--- src/rtl/fifo_pkg.sv ---
// Shared constants and elaboration-time helpers for the synchronous FIFO.
// Other FIFO files import this package.
package fifo_pkg;

    localparam int DEFAULT_DATA_WIDTH = 8;
    localparam int DEFAULT_DEPTH      = 32;

    function automatic int clog2(input int value);
        int result;
        result = 0;
        for (int v = value - 1; v > 0; v = v >> 1) begin
            result = result + 1;
        end
        return result;
    endfunction

    // Legal parameter set: power-of-two depth >= 2, thresholds within range.
    function automatic bit params_ok(input int width, input int depth,
                                     input int af, input int ae, input int show_ahead);
        return (width >= 1) && (depth >= 2) && ((depth & (depth - 1)) == 0) &&
               (af >= 1) && (af <= depth) && (ae >= 0) && (ae <= depth - 1) &&
               (show_ahead == 0 || show_ahead == 1);
    endfunction

endpackage

--- src/rtl/fifo_ram.sv ---
// Simple dual-port storage: synchronous write, asynchronous read.
// Contents are never reset.
module fifo_ram
    import fifo_pkg::*;
#(
    parameter int DATA_WIDTH = DEFAULT_DATA_WIDTH,
    parameter int DEPTH      = DEFAULT_DEPTH,
    localparam int AW        = clog2(DEPTH)
) (
    input  logic                  clock,
    input  logic                  we_i,
    input  logic [AW-1:0]         waddr_i,
    input  logic [DATA_WIDTH-1:0] wdata_i,
    input  logic [AW-1:0]         raddr_i,
    output logic [DATA_WIDTH-1:0] rdata_o
);

    logic [DATA_WIDTH-1:0] mem_q [DEPTH];

    always_ff @(posedge clock) begin
        if (we_i) begin
            mem_q[waddr_i] <= wdata_i;
        end
    end

    assign rdata_o = mem_q[raddr_i];

endmodule

--- src/rtl/sync_fifo_ctrl.sv ---
// Synchronous FIFO controller: wrap-bit pointers, registered status flags,
// sticky error flags, and either a registered or show-ahead read port.
module sync_fifo_ctrl
    import fifo_pkg::*;
#(
    parameter int DATA_WIDTH = DEFAULT_DATA_WIDTH,
    parameter int DEPTH      = DEFAULT_DEPTH,
    parameter int AF_THRESH  = DEPTH - 2,
    parameter int AE_THRESH  = 2,
    parameter int SHOW_AHEAD = 0,
    localparam int AW        = clog2(DEPTH)
) (
    input  logic                  clock,
    input  logic                  reset,
    input  logic                  flush,
    input  logic                  clr_err,
    input  logic                  wr_en,
    input  logic [DATA_WIDTH-1:0] wr_data,
    input  logic                  rd_en,
    output logic [DATA_WIDTH-1:0] rd_data,
    output logic                  rd_valid,
    output logic                  full,
    output logic                  empty,
    output logic                  almost_full,
    output logic                  almost_empty,
    output logic [AW:0]           count,
    output logic                  overflow,
    output logic                  underflow
);

    if (!params_ok(DATA_WIDTH, DEPTH, AF_THRESH, AE_THRESH, SHOW_AHEAD)) begin : g_bad_params
        $error("sync_fifo_ctrl: illegal DATA_WIDTH/DEPTH/threshold/SHOW_AHEAD combination");
    end

    localparam logic [AW:0] DEPTH_C = DEPTH[AW:0];
    localparam logic [AW:0] AF_C    = AF_THRESH[AW:0];
    localparam logic [AW:0] AE_C    = AE_THRESH[AW:0];

    logic [AW:0] wr_ptr_q, wr_ptr_d;
    logic [AW:0] rd_ptr_q, rd_ptr_d;
    logic [AW:0] count_q, count_d;
    logic        full_q, full_d;
    logic        empty_q, empty_d;
    logic        almost_full_q, almost_full_d;
    logic        almost_empty_q, almost_empty_d;
    logic        overflow_q, overflow_d;
    logic        underflow_q, underflow_d;
    logic        wr_accept, rd_accept;
    logic [DATA_WIDTH-1:0] ram_rdata;

    always_comb begin
        // flush masks both requests, so it can neither move data nor raise errors
        rd_accept = rd_en & ~empty_q & ~flush;
        wr_accept = wr_en & ~flush & (~full_q | rd_accept);

        wr_ptr_d = flush ? '0 : wr_ptr_q + {{AW{1'b0}}, wr_accept};
        rd_ptr_d = flush ? '0 : rd_ptr_q + {{AW{1'b0}}, rd_accept};
        // Pointer difference with wrap bit equals count + wr_accept - rd_accept.
        count_d  = wr_ptr_d - rd_ptr_d;

        full_d         = (count_d == DEPTH_C);
        empty_d        = (count_d == '0);
        almost_full_d  = (count_d >= AF_C);
        almost_empty_d = (count_d <= AE_C);

        overflow_d  = (overflow_q & ~clr_err) | (wr_en & ~flush & ~wr_accept);
        underflow_d = (underflow_q & ~clr_err) | (rd_en & ~flush & empty_q);
    end

    always_ff @(posedge clock) begin
        if (!reset) begin
            wr_ptr_q       <= '0;
            rd_ptr_q       <= '0;
            count_q        <= '0;
            full_q         <= 1'b0;
            empty_q        <= 1'b1;
            almost_full_q  <= 1'b0;
            almost_empty_q <= 1'b1;
            overflow_q     <= 1'b0;
            underflow_q    <= 1'b0;
        end else begin
            wr_ptr_q       <= wr_ptr_d;
            rd_ptr_q       <= rd_ptr_d;
            count_q        <= count_d;
            full_q         <= full_d;
            empty_q        <= empty_d;
            almost_full_q  <= almost_full_d;
            almost_empty_q <= almost_empty_d;
            overflow_q     <= overflow_d;
            underflow_q    <= underflow_d;
        end
    end

    fifo_ram #(
        .DATA_WIDTH (DATA_WIDTH),
        .DEPTH      (DEPTH)
    ) u_ram (
        .clock   (clock),
        .we_i    (wr_accept & reset),
        .waddr_i (wr_ptr_q[AW-1:0]),
        .wdata_i (wr_data),
        .raddr_i (rd_ptr_q[AW-1:0]),
        .rdata_o (ram_rdata)
    );

    if (SHOW_AHEAD != 0) begin : g_show_ahead
        // Head word is presented directly; gated to zero while empty.
        assign rd_data  = empty_q ? '0 : ram_rdata;
        assign rd_valid = ~empty_q;
    end else begin : g_registered
        logic [DATA_WIDTH-1:0] rd_data_q;
        logic                  rd_valid_q;

        always_ff @(posedge clock) begin
            if (!reset) begin
                rd_data_q  <= '0;
                rd_valid_q <= 1'b0;
            end else begin
                rd_valid_q <= rd_accept;
                if (rd_accept) begin
                    rd_data_q <= ram_rdata;
                end
            end
        end

        assign rd_data  = rd_data_q;
        assign rd_valid = rd_valid_q;
    end

    assign count        = count_q;
    assign full         = full_q;
    assign empty        = empty_q;
    assign almost_full  = almost_full_q;
    assign almost_empty = almost_empty_q;
    assign overflow     = overflow_q;
    assign underflow    = underflow_q;

endmodule

--- config.mk ---
export PLATFORM = ihp-sg13g2
export DESIGN_NAME = sync_fifo_ctrl
export DESIGN_NICKNAME = d
export VERILOG_FILES = /design/src/rtl/fifo_pkg.sv /design/src/rtl/fifo_ram.sv /design/src/rtl/sync_fifo_ctrl.sv
export SDC_FILE = /design/constraint.sdc
export NUM_CORES = 1
export LEC_CHECK = 0
export BUFFER_PORTS_ARGS = -buffer_cell sg13g2_buf_4
export CELL_PAD_IN_SITES_DETAIL_PLACEMENT = 0
export CELL_PAD_IN_SITES_GLOBAL_PLACEMENT = 1
export CORE_MARGIN = 22
export CORE_UTILIZATION = 53
export DETAILED_ROUTE_END_ITERATION = 8
export MAX_ROUTING_LAYER = Metal4
export PLACE_DENSITY_LB_ADDON = 0.1
export SLEW_MARGIN = 15
export SYNTH_ARGS = -nofsm -noshare
export SYNTH_HDL_FRONTEND = slang
export SYNTH_HIERARCHICAL = 1
export SYNTH_SLANG_ARGS = --single-unit
--- constraint.sdc ---
create_clock -name clock -period 2.3 [get_ports clock]
set_clock_uncertainty 0.2 [all_clocks]
set_input_delay 0.115 -clock clock [delete_from_list [all_inputs] [get_ports clock]]
set_output_delay 0.115 -clock clock [all_outputs]
set_load 0.02 [all_outputs]
Word-level counts from Yosys, hierarchy flattened. Memories as Yosys holds them, arrays and structs flattened. A register that Yosys moved wholly into a read port is not among the register bits. Cells that the tools add are included.

Register bits: 25. Bits in writable memories: 256. Input bits: 14. Output and inout port bits: 21. Word-level logic and storage cells: 41. Memories kept: 1.

Memories: u_ram.mem_q (words 32, bits a word 8, rd ports 1, clocked after Yosys merged registers in 1, write ports 1, RTL line fifo_ram.sv:18) `logic [DATA_WIDTH-1:0] mem_q [DEPTH];`.

Add/sub/neg operators: 3. Magnitude comparators: 2. Equal/unequal tests: 1. Mux-type cells: 4. Bitwise gates (word level): 18. Reductions and logical operators: 2.

Operator list (number): adder 6 x 1 -> 6 bit (2); two-way mux 6 bit (2); bitwise AND 1 bit (10); equality test 6 bit (second input constant) (1); greater-or-equal comparator 6 x 5 -> 1 bit (second input constant) (1); less-or-equal comparator 6 x 2 -> 1 bit (second input constant) (1); logical NOT 6 bit (1); subtractor 6 bit (1); NOT 1 bit (5); OR 1 bit (3); two-way mux 1 bit (2); logical NOT 1 bit (1).

Logic depth before layout (Yosys ltp). Gate-level depths: netlist of run 1.

Depth in word-level cells: 9. Mapped depth: 11.

Hierarchy. The synthesis of run 1 kept the hierarchy.

By module, submodules not included: fifo_ram (times used 1, cells each 878, area an instance 22875.3 um^2); sync_fifo_ctrl (times used 1, cells each 232, area an instance 3565.1 um^2).

Least setup slack after synthesis of run 1. No wires, ideal clock.

Kind: register -> register. Start: reg empty_q (netlist: empty). End: reg almost_full_q (netlist: almost_full). Data arrival time: 1.684 ns. Path slack: 0.297 ns. Stages on the path, launching flop included: 10. Path buffers: 0. Period minus slack after synthesis: 2.003 ns. Cell sequence: dfrbpq_1 > nand2b_2 > mux2_1 > a221oi_1 > a22oi_1 > nor2_2 > a221oi_1 > nor4_2 > mux2_2 > a21o_1.

Cells in the longest elaborated chain, start to end: 9. Elaborated cells on any way between the ends: 11. Those cells by class: add/sub: 3; order compare: 1; mux: 2; bitwise: 5.

Ends and longest elaborated chain: start: declaration (RTL line sync_fifo_ctrl.sv:43) `logic empty_q, empty_d;`; start signal: assignment (RTL line sync_fifo_ctrl.sv:86) `empty_q <= empty_d;`; NOT 1 bit (*) (RTL line sync_fifo_ctrl.sv:53) `rd_accept = rd_en & ~empty_q & ~flush;`; bitwise AND 1 bit (*) (2 in series) (RTL line sync_fifo_ctrl.sv:53); OR 1 bit (RTL line sync_fifo_ctrl.sv:54) `wr_accept = wr_en & ~flush & (~full_q | rd_accept);`; bitwise AND 1 bit (RTL line sync_fifo_ctrl.sv:54); adder 6 x 1 -> 6 bit (RTL line sync_fifo_ctrl.sv:56) `wr_ptr_d = flush ? '0 : wr_ptr_q + {{AW{1'b0}}, wr_accept};`; two-way mux 6 bit (RTL line sync_fifo_ctrl.sv:56); subtractor 6 bit (*) (RTL line sync_fifo_ctrl.sv:59) `count_d = wr_ptr_d - rd_ptr_d;`; greater-or-equal comparator 6 x 5 -> 1 bit (*) (RTL line sync_fifo_ctrl.sv:63) `almost_full_d = (count_d >= AF_C);`; end signal: assignment (RTL line sync_fifo_ctrl.sv:87) `almost_full_q <= almost_full_d;`; end: declaration (RTL line sync_fifo_ctrl.sv:44) `logic almost_full_q, almost_full_d;`.

Mark *: on every way between the ends. The rest lies on a longest branch, timed or not. A chain may end at the register's enable or synchronous reset.

Worst setup path after layout of run 1.
Start: in rd_en. End: reg almost_empty_q (netlist: almost_empty).

Cells in the longest elaborated chain, start to end: 8. Elaborated cells on any way between the ends: 10. Those cells by class: add/sub: 3; order compare: 1; mux: 2; bitwise: 4.

Ends and longest elaborated chain: start: declaration (RTL line sync_fifo_ctrl.sv:19) `input logic rd_en,`; bitwise AND 1 bit (*) (2 in series) (RTL line sync_fifo_ctrl.sv:53); OR 1 bit (RTL line sync_fifo_ctrl.sv:54); bitwise AND 1 bit (RTL line sync_fifo_ctrl.sv:54); adder 6 x 1 -> 6 bit (RTL line sync_fifo_ctrl.sv:56); two-way mux 6 bit (RTL line sync_fifo_ctrl.sv:56); subtractor 6 bit (*) (RTL line sync_fifo_ctrl.sv:59); less-or-equal comparator 6 x 2 -> 1 bit (*) (RTL line sync_fifo_ctrl.sv:64) `almost_empty_d = (count_d <= AE_C);`; end signal: assignment (RTL line sync_fifo_ctrl.sv:88) `almost_empty_q <= almost_empty_d;`; end: declaration (RTL line sync_fifo_ctrl.sv:45) `logic almost_empty_q, almost_empty_d;`.

Marks and branches as above.

==> metrics.txt, run 1 <==
net switching fraction of the power=15.0%; outcome=finished, final reports clean; die area=71500 µm²; total of endpoints with negative setup slack in the final report=0; Power Density=384 nW/µm²; number of fillers in the final layout=2331; most instantiated flip-flop cell in the synthesis netlist=sg13g2_dfrbpq_1; most used standard cell by instance count after synthesis=sg13g2_mux2_1; area of placed instances=28300 µm²; Overall Global Routing Usage=11.8%; register share of total power=59.3%; number of max-fanout violations in the final report=0; number of DRC violations after detailed-routing iteration 0=374; cell count along the critical path=11; worst rel slew slack=83.4%; drt pass-1 iters=4; startpoint of the lowest-slack register-to-register path=empty$_SDFF_PN1_; Placer Congestion=0.634; CP max stage delay=0.35 ns; Critical Path AT=2.08 ns; number of distinct standard cells referenced by the synthesized netlist=39; post-route insts no fill=1525; layout-stage area growth over the synthesis result=16.1%; f_max=472 MHz; number of vias in the routed layout=8907; crit path setup slack, layout=0.183 ns; share of total power in combinational logic=3.9%; Critical R2R Capture=u_ram/mem_q[20][6]$_DFFE_PP_; area of the core=48900 µm²; Syn Std Cell Area=26400 µm²; H-tree lvl count=3; fraction of the cycle the final worst path needs=92.1%; post-synth top area cell=sg13g2_dfrbpq_1; initial antenna violation count=0; synth cell count leaders=304 x sg13g2_mux2_1, 289 x sg13g2_dfrbpq_1, 73 x sg13g2_nor2_1; post-synthesis sequential area ratio=53.5%; parity-gate share of the synthesized area counting xor and xnor cells=1.21%; height of the die=267 µm; leakage power of the design=1340 nW; post-route core utilization=62.7%; via count of the first global-routing pass=9901; minimum setup slack after placement=0.133 ns; min cycle time layout=2.12 ns; cells on worst reg2reg path=9; n_taps=0; multiplexer share of the synthesized area=26.4%; min-delay worst type=reg2reg; Clk Latency, worst-skew pair=0.30 ns; number of top-level pins=35; switching pwr=0.00177 W; maximum fanout encountered on the critical timing path=8; CP Class=in2reg; area share of and/or/nand/nor cells after synthesis=8.71%; number of placed instances, taps included=1455; Crit path max-delay family=compound AO/OA/AOI/OAI gates; slowest CP cell=sg13g2_dlygate4sd3_1; combined area of the multi-input logic cells=10500 µm²; setup repair after global routing missed its margin=true; leading post-synthesis cells by cell area=sg13g2_dfrbpq_1 54%, sg13g2_mux2_1 21%, sg13g2_mux4_1 5.5%; Clk pwr share=36.8%; clock transition at the register clock pins on the worst setup and hold paths after CTS=0.03 ns; Final Hold Fails=0; root buffer cell=sg13g2_buf_8; clock sink total=289; CTS tree=done; main combinational cell family by area after synthesis=multiplexers; cells along the critical path=dlygate4sd3_1 -> buf_4 -> nor2b_2 -> xnor2_1 -> a221oi_1 -> a22oi_1 -> or2_1 -> a221oi_1 -> xnor2_1 -> nand2_1 -> a221oi_1; instance count of the mapped netlist=1110; Critical Path RT=2.26 ns; compound-cell area share of the yosys netlist=3.33%; count of final max-slew check failures=0; most frequent cell on the critical path=sg13g2_a221oi_1; number of max-cap violations=0; first-pass GRT wire length=71100 µm; length of routed wiring on Metal2=22700 µm; final WL=46300 µm; TritonCTS buffer count=46; reg-to-reg slack, setup=0.20 ns; Die Wd=267 µm; routed length on Metal4=769 µm; nets=1536; via density per instance=5.84; Internal Pwr Total=0.0100 W; warning count from the yosys run=4; Antenna Diode Count=0; largest net degree at the start of global routing=9; Metal3 wire length=22800 µm; routed wire length per instance=30.4 µm; share of the synthesized area in the top cell type=53.5%; origin of the worst setup path=rd_en; mean area per synthesized cell=23.8 µm²; Seq. cell area=14200 µm²; final routed DRC violation total=0; kind of end point of the critical path=flop; Bufs and invs on worst path=2; # port buffers=34; FF+latch count, synth=289; remaining global-route overflow=0; deepest clock path buffer count=3; worst voltage drop across the vdd grid=0.0143 V; highest metal layer with signal wires=Metal4; layout cell share with drive strength beyond 1=9.05%; Detail Placement HPWL=34600 µm; Routed Antenna Nets=0; floorplan row count=58; Post-Layout Inst Area=30700 µm²; slew at the pin closest to its max-slew limit=0.417 ns; worst setup path endpoint=almost_empty$_SDFF_PN1_; type of origin of the critical path=input port; effective utilization at floorplan=54.0%; Post-CTS Resized=0
worst min path at each step:
stage / to / cells past startpoint / slack, ns / start
after floorplan: empty$_SDFF_PN1_ / 1 / -0.01 / reset
after global placement: rd_valid$_SDFF_PN0_ / 2 / 0.09 / flush
after detailed placement: empty$_SDFF_PN1_ / 2 / 0.08 / reset
after CTS: rd_data[5]$_SDFFE_PN0P_ / 2 / 0.12 / rd_data[5]$_SDFFE_PN0P_
after global routing: u_ram/mem_q[1][6]$_DFFE_PP_ / 1 / 0.12 / u_ram/mem_q[1][6]$_DFFE_PP_
final: u_ram/mem_q[5][1]$_DFFE_PP_ / 1 / 0.11 / u_ram/mem_q[5][1]$_DFFE_PP_
final cells by class:
cell class                      instances  area share [%]
Clock buffer                           50            6.75
Multi-Input combinational cell        703            34.2
Inverter                               11           0.195
Timing Repair Buffer                  182            5.91
Sequential cell                       289            46.1
Tie cell                              289            6.83
Clock inverter                          1          0.0177
layout by cell type, fill, tap and decap left out, types with 8 or more instances in the layout:
cell                  instances
sg13g2_a21oi_1               29
sg13g2_a22oi_1               23
sg13g2_and2_1                12
sg13g2_and3_1                 8
sg13g2_and4_1                 9
sg13g2_buf_1                102
sg13g2_buf_16                41
sg13g2_buf_2                 26
sg13g2_buf_4                 36
sg13g2_buf_8                 12
sg13g2_dfrbpq_1             289
sg13g2_dlygate4sd3_1         15
sg13g2_inv_1                 12
sg13g2_mux2_1               304
sg13g2_mux4_1                38
sg13g2_nand2_1               32
sg13g2_nand2b_1              18
sg13g2_nand3_1               14
sg13g2_nor2_1                73
sg13g2_nor2_2                 9
sg13g2_nor2b_1               12
sg13g2_nor3_1                15
sg13g2_nor4_1                17
sg13g2_o21ai_1               24
sg13g2_or2_1                  9
sg13g2_tiehi                289
sg13g2_xnor2_1               20
kinds of logic (layout without fill, tap and decap cells):
logic type	Yosys count	in the layout
flops	289	289
compound gates	87	87
simple gates	251	251
mux	343	343
other cells	2	289
buf+inv	116	244
xor+xnor	22	22
through the flow:
step | TNS (ns) | hold slack [ns] | power (W)
after floorplan | 0 | -0.0129 | 0.00732
after global placement | 0 | 0.0861 | 0.00748
after detailed placement | 0 | 0.0792 | 0.00748
after CTS | 0 | 0.116 | 0.0118
after global routing | -0.00178 | 0.121 | 0.0121
final | 0 | 0.114 | 0.0118
flip-flops by register name (all words and copies together) (netlist names), 6 cells and up:
register     flops
rd_data          8
rd_ptr_q         6
count            6
wr_ptr_q         6
u_ram/mem_q    256
power by group through the flow:
stage               clock (W)  sequential (W)  combinational (W)
global placement            0         0.00705           0.000435
finish                0.00434         0.00699           0.000454
floorplan                   0         0.00704           0.000284
CTS                   0.00438         0.00699           0.000454
detailed placement          0         0.00705           0.000435
global route          0.00454         0.00700           0.000512
per-layer routing:
metal	vias up	global-route usage, %
Metal2	4056	19.2
Metal3	83	15.1
Metal1	4768	-
Metal5	-	-
Metal4	0	0.132
what timing repair did:
item,4_1_cts,5_1_grt
setup endpoints to repair,0,17
hold buffers,15,0
setup buffers,0,4
hold endpoints to repair,67,0
No activity file was read; power rests on OpenSTA's default activity.
==> run 2, diff against run 1 <==
--- a/config.mk
+++ b/config.mk
@@ -9,7 +9,7 @@
 export CELL_PAD_IN_SITES_DETAIL_PLACEMENT = 0
 export CELL_PAD_IN_SITES_GLOBAL_PLACEMENT = 1
 export CORE_MARGIN = 22
-export CORE_UTILIZATION = 53
+export CORE_UTILIZATION = 47
 export DETAILED_ROUTE_END_ITERATION = 8
 export MAX_ROUTING_LAYER = Metal4
 export PLACE_DENSITY_LB_ADDON = 0.1
==> run 2 against run 1 <==
Net effect: first-iteration DRC count increased by 3.2%; critical path type unchanged; combinational power rose by 2%; clock-buffer cell count unchanged; critical endpoint unchanged; critical path depth is the same; power rose by 0.33%; die area increased by 11%; worst hold slack lost 0.0029 ns; global-route usage is 0.76 points lower; clock power about the same; sequential power about the same.
==> metrics.txt, run 2 (synthesized netlist as in run 1, its figures left out) <==
Power Density=385 nW/µm²; clock transition at the register clock pins on the worst setup and hold paths after CTS=0.03 ns; initial antenna violation count=0; total of endpoints with negative setup slack in the final report=0; number of max-cap violations=0; # port buffers=34; length of routed wiring on Metal2=24700 µm; Final Hold Fails=0; Die Wd=281 µm; Metal3 wire length=23200 µm; area of placed instances=28300 µm²; routed wire length per instance=31.7 µm; deepest clock path buffer count=3; remaining global-route overflow=0; most common cell after layout, fill and taps aside=sg13g2_mux2_1; drt pass-1 iters=4; effective utilization at floorplan=47.7%; number of vias in the routed layout=8881; number of DRC violations after detailed-routing iteration 0=386; Placer Congestion=0.613; via count of the first global-routing pass=9908; number of top-level pins=35; worst voltage drop across the vdd grid=0.00645 V; worst rel slew slack=84.5%; Detail Placement HPWL=36100 µm; kind of end point of the critical path=flop; slew at the pin closest to its max-slew limit=0.388 ns; Post-Layout Inst Area=30700 µm²; Critical Path AT=2.12 ns; Metal2 track demand over resource in global routing=18.4%; clock sink total=289; TritonCTS buffer count=46; count of final max-slew check failures=0; global routing's busiest layer=Metal2; maximum fanout encountered on the critical timing path=8; routed length on Metal4=263 µm; register with the highest flop count=u_ram/mem_q; leakage power of the design=1740 nW; nets=1532; min cycle time layout=2.15 ns; H-tree lvl count=3; number of placed instances, taps included=1454; n_taps=0; die area=79100 µm²; post-route insts no fill=1521; Antenna Diode Count=0; number of max-fanout violations in the final report=0; layout-stage area growth over the synthesis result=16.2%; min-delay worst type=reg2reg; area of the core=55500 µm²; CTS tree=done; Clk Latency, worst-skew pair=0.31 ns; layout cell share with drive strength beyond 1=9.73%; Metal3 Resource Use GR=13.9%; floorplan row count=62; commonest cells after routing, fill and taps aside=304 x sg13g2_mux2_1, 289 x sg13g2_dfrbpq_1, 289 x sg13g2_tiehi, 92 x sg13g2_buf_1, 72 x sg13g2_nor2_1; post-route core utilization=55.4%; first-pass GRT wire length=73000 µm; final WL=48200 µm; Overall Global Routing Usage=11.0%; Routed Antenna Nets=0; Critical Path RT=2.27 ns; height of the die=281 µm; setup repair after global routing missed its margin=false; fraction of the cycle the final worst path needs=93.6%; largest net degree at the start of global routing=9; f_max=465 MHz; CP Class=in2reg; Largest register FFs=256; Metal4 track demand over resource in global routing=0.0162%; Post CTS Setup Buffer Count=0; outcome=finished, final reports clean; root buffer cell=sg13g2_buf_8; type of origin of the critical path=input port; final routed DRC violation total=0; via density per instance=5.84
## run 2: final cells by class
class / instances / area (µm²)
fillers: 2855 / 24700
flip-flops and latches: 289 / 14200
multi-input cells: 703 / 10500
tie cells: 289 / 2100
clock buffers: 50 / 2070
repair buffers: 178 / 1810
inverters: 11 / 59.9
clock inverters: 1 / 5.44
## run 2: where the power goes
| part | internal [W] | total (W) | switching [W] |
|---|---|---|---|
| registers | 0.00695 | 0.00699 | 0.0000388 |
| logic | 0.000198 | 0.000463 | 0.000265 |
| clock network | 0.00287 | 0.00437 | 0.00150 |
## run 2: worst paths after layout
path | cells past startpoint | startpoint | end | slack (ns)
worst min-delay path | 2 | rd_data[3]$_SDFFE_PN0P_ | rd_data[3]$_SDFFE_PN0P_ | 0.11
worst min register to register | 2 | rd_data[3]$_SDFFE_PN0P_ | rd_data[3]$_SDFFE_PN0P_ | 0.11
worst max-delay path | 11 | rd_en | almost_empty$_SDFF_PN1_ | 0.15
worst max register to register | 9 | empty$_SDFF_PN1_ | full$_SDFF_PN0_ | 0.21
## run 2: timing repair
action,CTS,global route
hold endpoints to repair,83,0
gates resized for setup,1,5
hold buffers,16,0
endpoints found under the setup margin,1,4
gates cloned,0,0
## run 2: worst max-delay path, cell delays in order
cell,delay [ns]
sg13g2_dlygate4sd3_1,0.35
sg13g2_buf_4,0.10
sg13g2_nor2b_2,0.19
sg13g2_xnor2_1,0.12
sg13g2_a221oi_1,0.32
sg13g2_a22oi_1,0.19
sg13g2_or2_1,0.16
sg13g2_a221oi_1,0.16
sg13g2_xnor2_1,0.21
sg13g2_nand2_1,0.08
sg13g2_a221oi_1,0.12
## run 2: metrics by stage
stage	hold WS (ns)	worst slack [ns]	TNS, ns	power (W)
floorplan	-0.0129	0.297	0	0.00732
global placement	0.0881	-0.0196	-0.0196	0.00748
detailed placement	0.0848	-0.0306	-0.0306	0.00748
CTS	0.108	0.00412	0	0.0119
global route	0.0913	0.00804	0	0.0121
finish	0.111	0.148	0	0.0118
## run 2: routing by layer
layer	share of wire, %	up-vias
Metal1	-	4759
Metal2	51	4075
Metal3	48	47
Metal4	0.55	0
Metal5	0	-
==> run 3, diff against run 2 <==
--- a/config.mk
+++ b/config.mk
@@ -8,9 +8,9 @@
 export BUFFER_PORTS_ARGS = -buffer_cell sg13g2_buf_4
 export CELL_PAD_IN_SITES_DETAIL_PLACEMENT = 0
 export CELL_PAD_IN_SITES_GLOBAL_PLACEMENT = 1
-export CORE_MARGIN = 22
 export CORE_UTILIZATION = 47
 export DETAILED_ROUTE_END_ITERATION = 8
+export GPL_TIMING_DRIVEN = 0
 export MAX_ROUTING_LAYER = Metal4
 export PLACE_DENSITY_LB_ADDON = 0.1
 export SLEW_MARGIN = 15
==> run 3 against run 2 <==
Net effect: register-to-register slack worse by 0.08 ns; design area up 3.9%; global-route usage increased by 2.2 points; power barely moved; clock power about the same; die area decreased by 6.3%; via count grew 4.9%; largest power group unchanged; fmax decreased by 0.69%; first-iteration DRC count fell by 4.9%; wire length up 12%; largest cell class unchanged; non-clock buffer count is 50 higher; flip-flop and latch count did not move.
==> metrics.txt, run 3 (synthesized netlist as in run 1, its figures left out) <==
Metal3 wire length=24700 µm; first-pass GRT wire length=78800 µm; deepest clock path buffer count=3; crit path setup slack, layout=0.133 ns; length of routed wiring on Metal2=27900 µm; cell count of the worst hold path=2; final WL=53900 µm; most common cell after layout, fill and taps aside=sg13g2_mux2_1; Placer Congestion=0.552; nets=1582; Antenna Diode Count=0; routed wire length per instance=34.3 µm; via count of the first global-routing pass=10100; worst voltage drop across the vdd grid=0.00598 V; outcome=finished, final reports clean; initial antenna violation count=0; routed length on Metal4=1310 µm; height of the die=272 µm; CTS tree=done; n_taps=0; worst hold slack across all endpoints=0.107 ns; fraction of the cycle the final worst path needs=94.2%; remaining global-route overflow=0; Overall Global Routing Usage=13.3%; minimum setup slack after placement=-0.580 ns; number of max-fanout violations in the final report=0; Die Wd=272 µm; layout cell share with drive strength beyond 1=12.0%; min-delay worst type=reg2reg; cells on worst reg2reg path=11; die area=74100 µm²; largest net degree at the start of global routing=9; type of origin of the critical path=flop; CP Class=reg2reg; root buffer cell=sg13g2_buf_8; worst rel slew slack=83.3%; slew at the pin closest to its max-slew limit=0.418 ns; Critical Path RT=2.28 ns; drt pass-1 iters=4; kind of end point of the critical path=flop; maximum fanout encountered on the critical timing path=8; Clk Latency, worst-skew pair=0.31 ns; number of vias in the routed layout=9317; via density per instance=5.93; effective utilization at floorplan=47.7%; TritonCTS buffer count=46; commonest cells after routing, fill and taps aside=304 x sg13g2_mux2_1, 289 x sg13g2_tiehi, 287 x sg13g2_dfrbpq_1, 106 x sg13g2_buf_1, 73 x sg13g2_nor2_1; Largest register FFs=256; Final Hold Fails=0; reg-to-reg slack, setup=0.13 ns; hold worst-path end=rd_data[7]$_SDFFE_PN0P_; leakage power of the design=1690 nW; Routed Antenna Nets=0; register with the highest flop count=u_ram/mem_q; floorplan row count=62; count of final max-slew check failures=0; H-tree lvl count=3; Post-Layout Inst Area=31900 µm²; total of endpoints with negative setup slack in the final report=0; startpoint of the lowest-slack register-to-register path=rd_ptr_q[2]$_SDFF_PN0_; clock sink total=289; number of max-cap violations=0; Power Density=370 nW/µm²; # port buffers=26; critical hold path startpoint=rd_data[7]$_SDFFE_PN0P_; combined area of the multi-input logic cells=10500 µm²; layout-stage area growth over the synthesis result=20.8%; number of top-level pins=35; Detail Placement HPWL=41300 µm; f_max=461 MHz; clock transition at the register clock pins on the worst setup and hold paths after CTS=0.03 ns; area of the core=55500 µm²; min cycle time layout=2.17 ns; Critical R2R Capture=rd_data[2]$_SDFFE_PN0P_; number of DRC violations after detailed-routing iteration 0=367; number of fillers in the final layout=2794; Critical Path AT=2.15 ns; final routed DRC violation total=0; Seq. cell area=14200 µm²; area of placed instances=29300 µm²
## run 3: cell types whose count changed in the layout (fill, tap and decap cells not counted), moves of 2 or more
cell             previous run  this run
sg13g2_buf_16              41        48
sg13g2_buf_1               92       106
sg13g2_buf_4               37        41
sg13g2_dfrbpq_1           289       287
sg13g2_buf_8               12        46
sg13g2_buf_2               30        22
sg13g2_dfrbpq_2             0         2
## run 3: area by class of cell
| cell class | instances | area share (%) |
|---|---|---|
| Buffer | 105 | 5.39 |
| Clock buffer | 50 | 6.49 |
| Clock inverter | 1 | 0.0170 |
| Inverter | 11 | 0.187 |
| Multi-Input combinational cell | 703 | 33.0 |
| Sequential cell | 289 | 44.3 |
| Tie cell | 289 | 6.57 |
| Timing Repair Buffer | 123 | 4.00 |
## run 3: worst max-delay path by stage
stage | start | endpoint | depth (start not counted)
finish | rd_ptr_q[2]$_SDFF_PN0_ | rd_data[2]$_SDFFE_PN0P_ | 11
global route | wr_ptr_q[0]$_SDFF_PN0_ | almost_empty$_SDFF_PN1_ | 11
CTS | rd_ptr_q[2]$_SDFF_PN0_ | rd_data[2]$_SDFFE_PN0P_ | 11
detailed placement | rd_ptr_q[2]$_SDFF_PN0_ | rd_data[2]$_SDFFE_PN0P_ | 11
global placement | flush | u_ram/mem_q[1][7]$_DFFE_PP_ | 11
floorplan | empty$_SDFF_PN1_ | almost_full$_SDFF_PN0_ | 9
## run 3: what timing repair did
item / CTS / global route
setup endpoints to repair: 9 / 146
pin swaps: 3 / 9
setup buffers: 5 / 16
gates resized for setup: 13 / 12
hold endpoints to repair: 51 / 0
hold buffers: 15 / 0
## run 3: per-stage QoR
step	power [W]	util [%]	cells	TNS (ns)
after floorplan	0.00732	-	1397	0
after global placement	0.00745	52.1	1423	-24.27
after detailed placement	0.00747	52.9	1484	-50.52
after CTS	0.0119	57.2	1555	0
after global routing	0.0121	57.6	1571	-0.00253
final	0.0118	57.6	1571	0
## run 3: critical path: stages (launching register included)
cell and delay, ns:
sg13g2_dfrbpq_2 0.25, sg13g2_buf_16 0.11, sg13g2_buf_2 0.20, sg13g2_buf_16 0.13
sg13g2_buf_4 0.17, sg13g2_buf_2 0.13, sg13g2_buf_2 0.17, sg13g2_mux4_1 0.18
sg13g2_a22oi_1 0.11, sg13g2_a22oi_1 0.21, sg13g2_nand2_1 0.09, sg13g2_a21oi_1 0.07
## run 3: report_power, final
group	internal, W	total (W)	switching [W]
registers	0.00695	0.00699	0.0000394
clock network	0.00287	0.00439	0.00152
logic	0.000196	0.000449	0.000252
total	0.0100	0.0118	0.00181
## run 3: layer usage
| layer | GRT usage (%) | part of all wire, % |
|---|---|---|
| Metal2 | 22.5 | 52 |
| Metal3 | 16.2 | 46 |
| Metal4 | 0.348 | 2.4 |
| Metal5 | - | 0 |
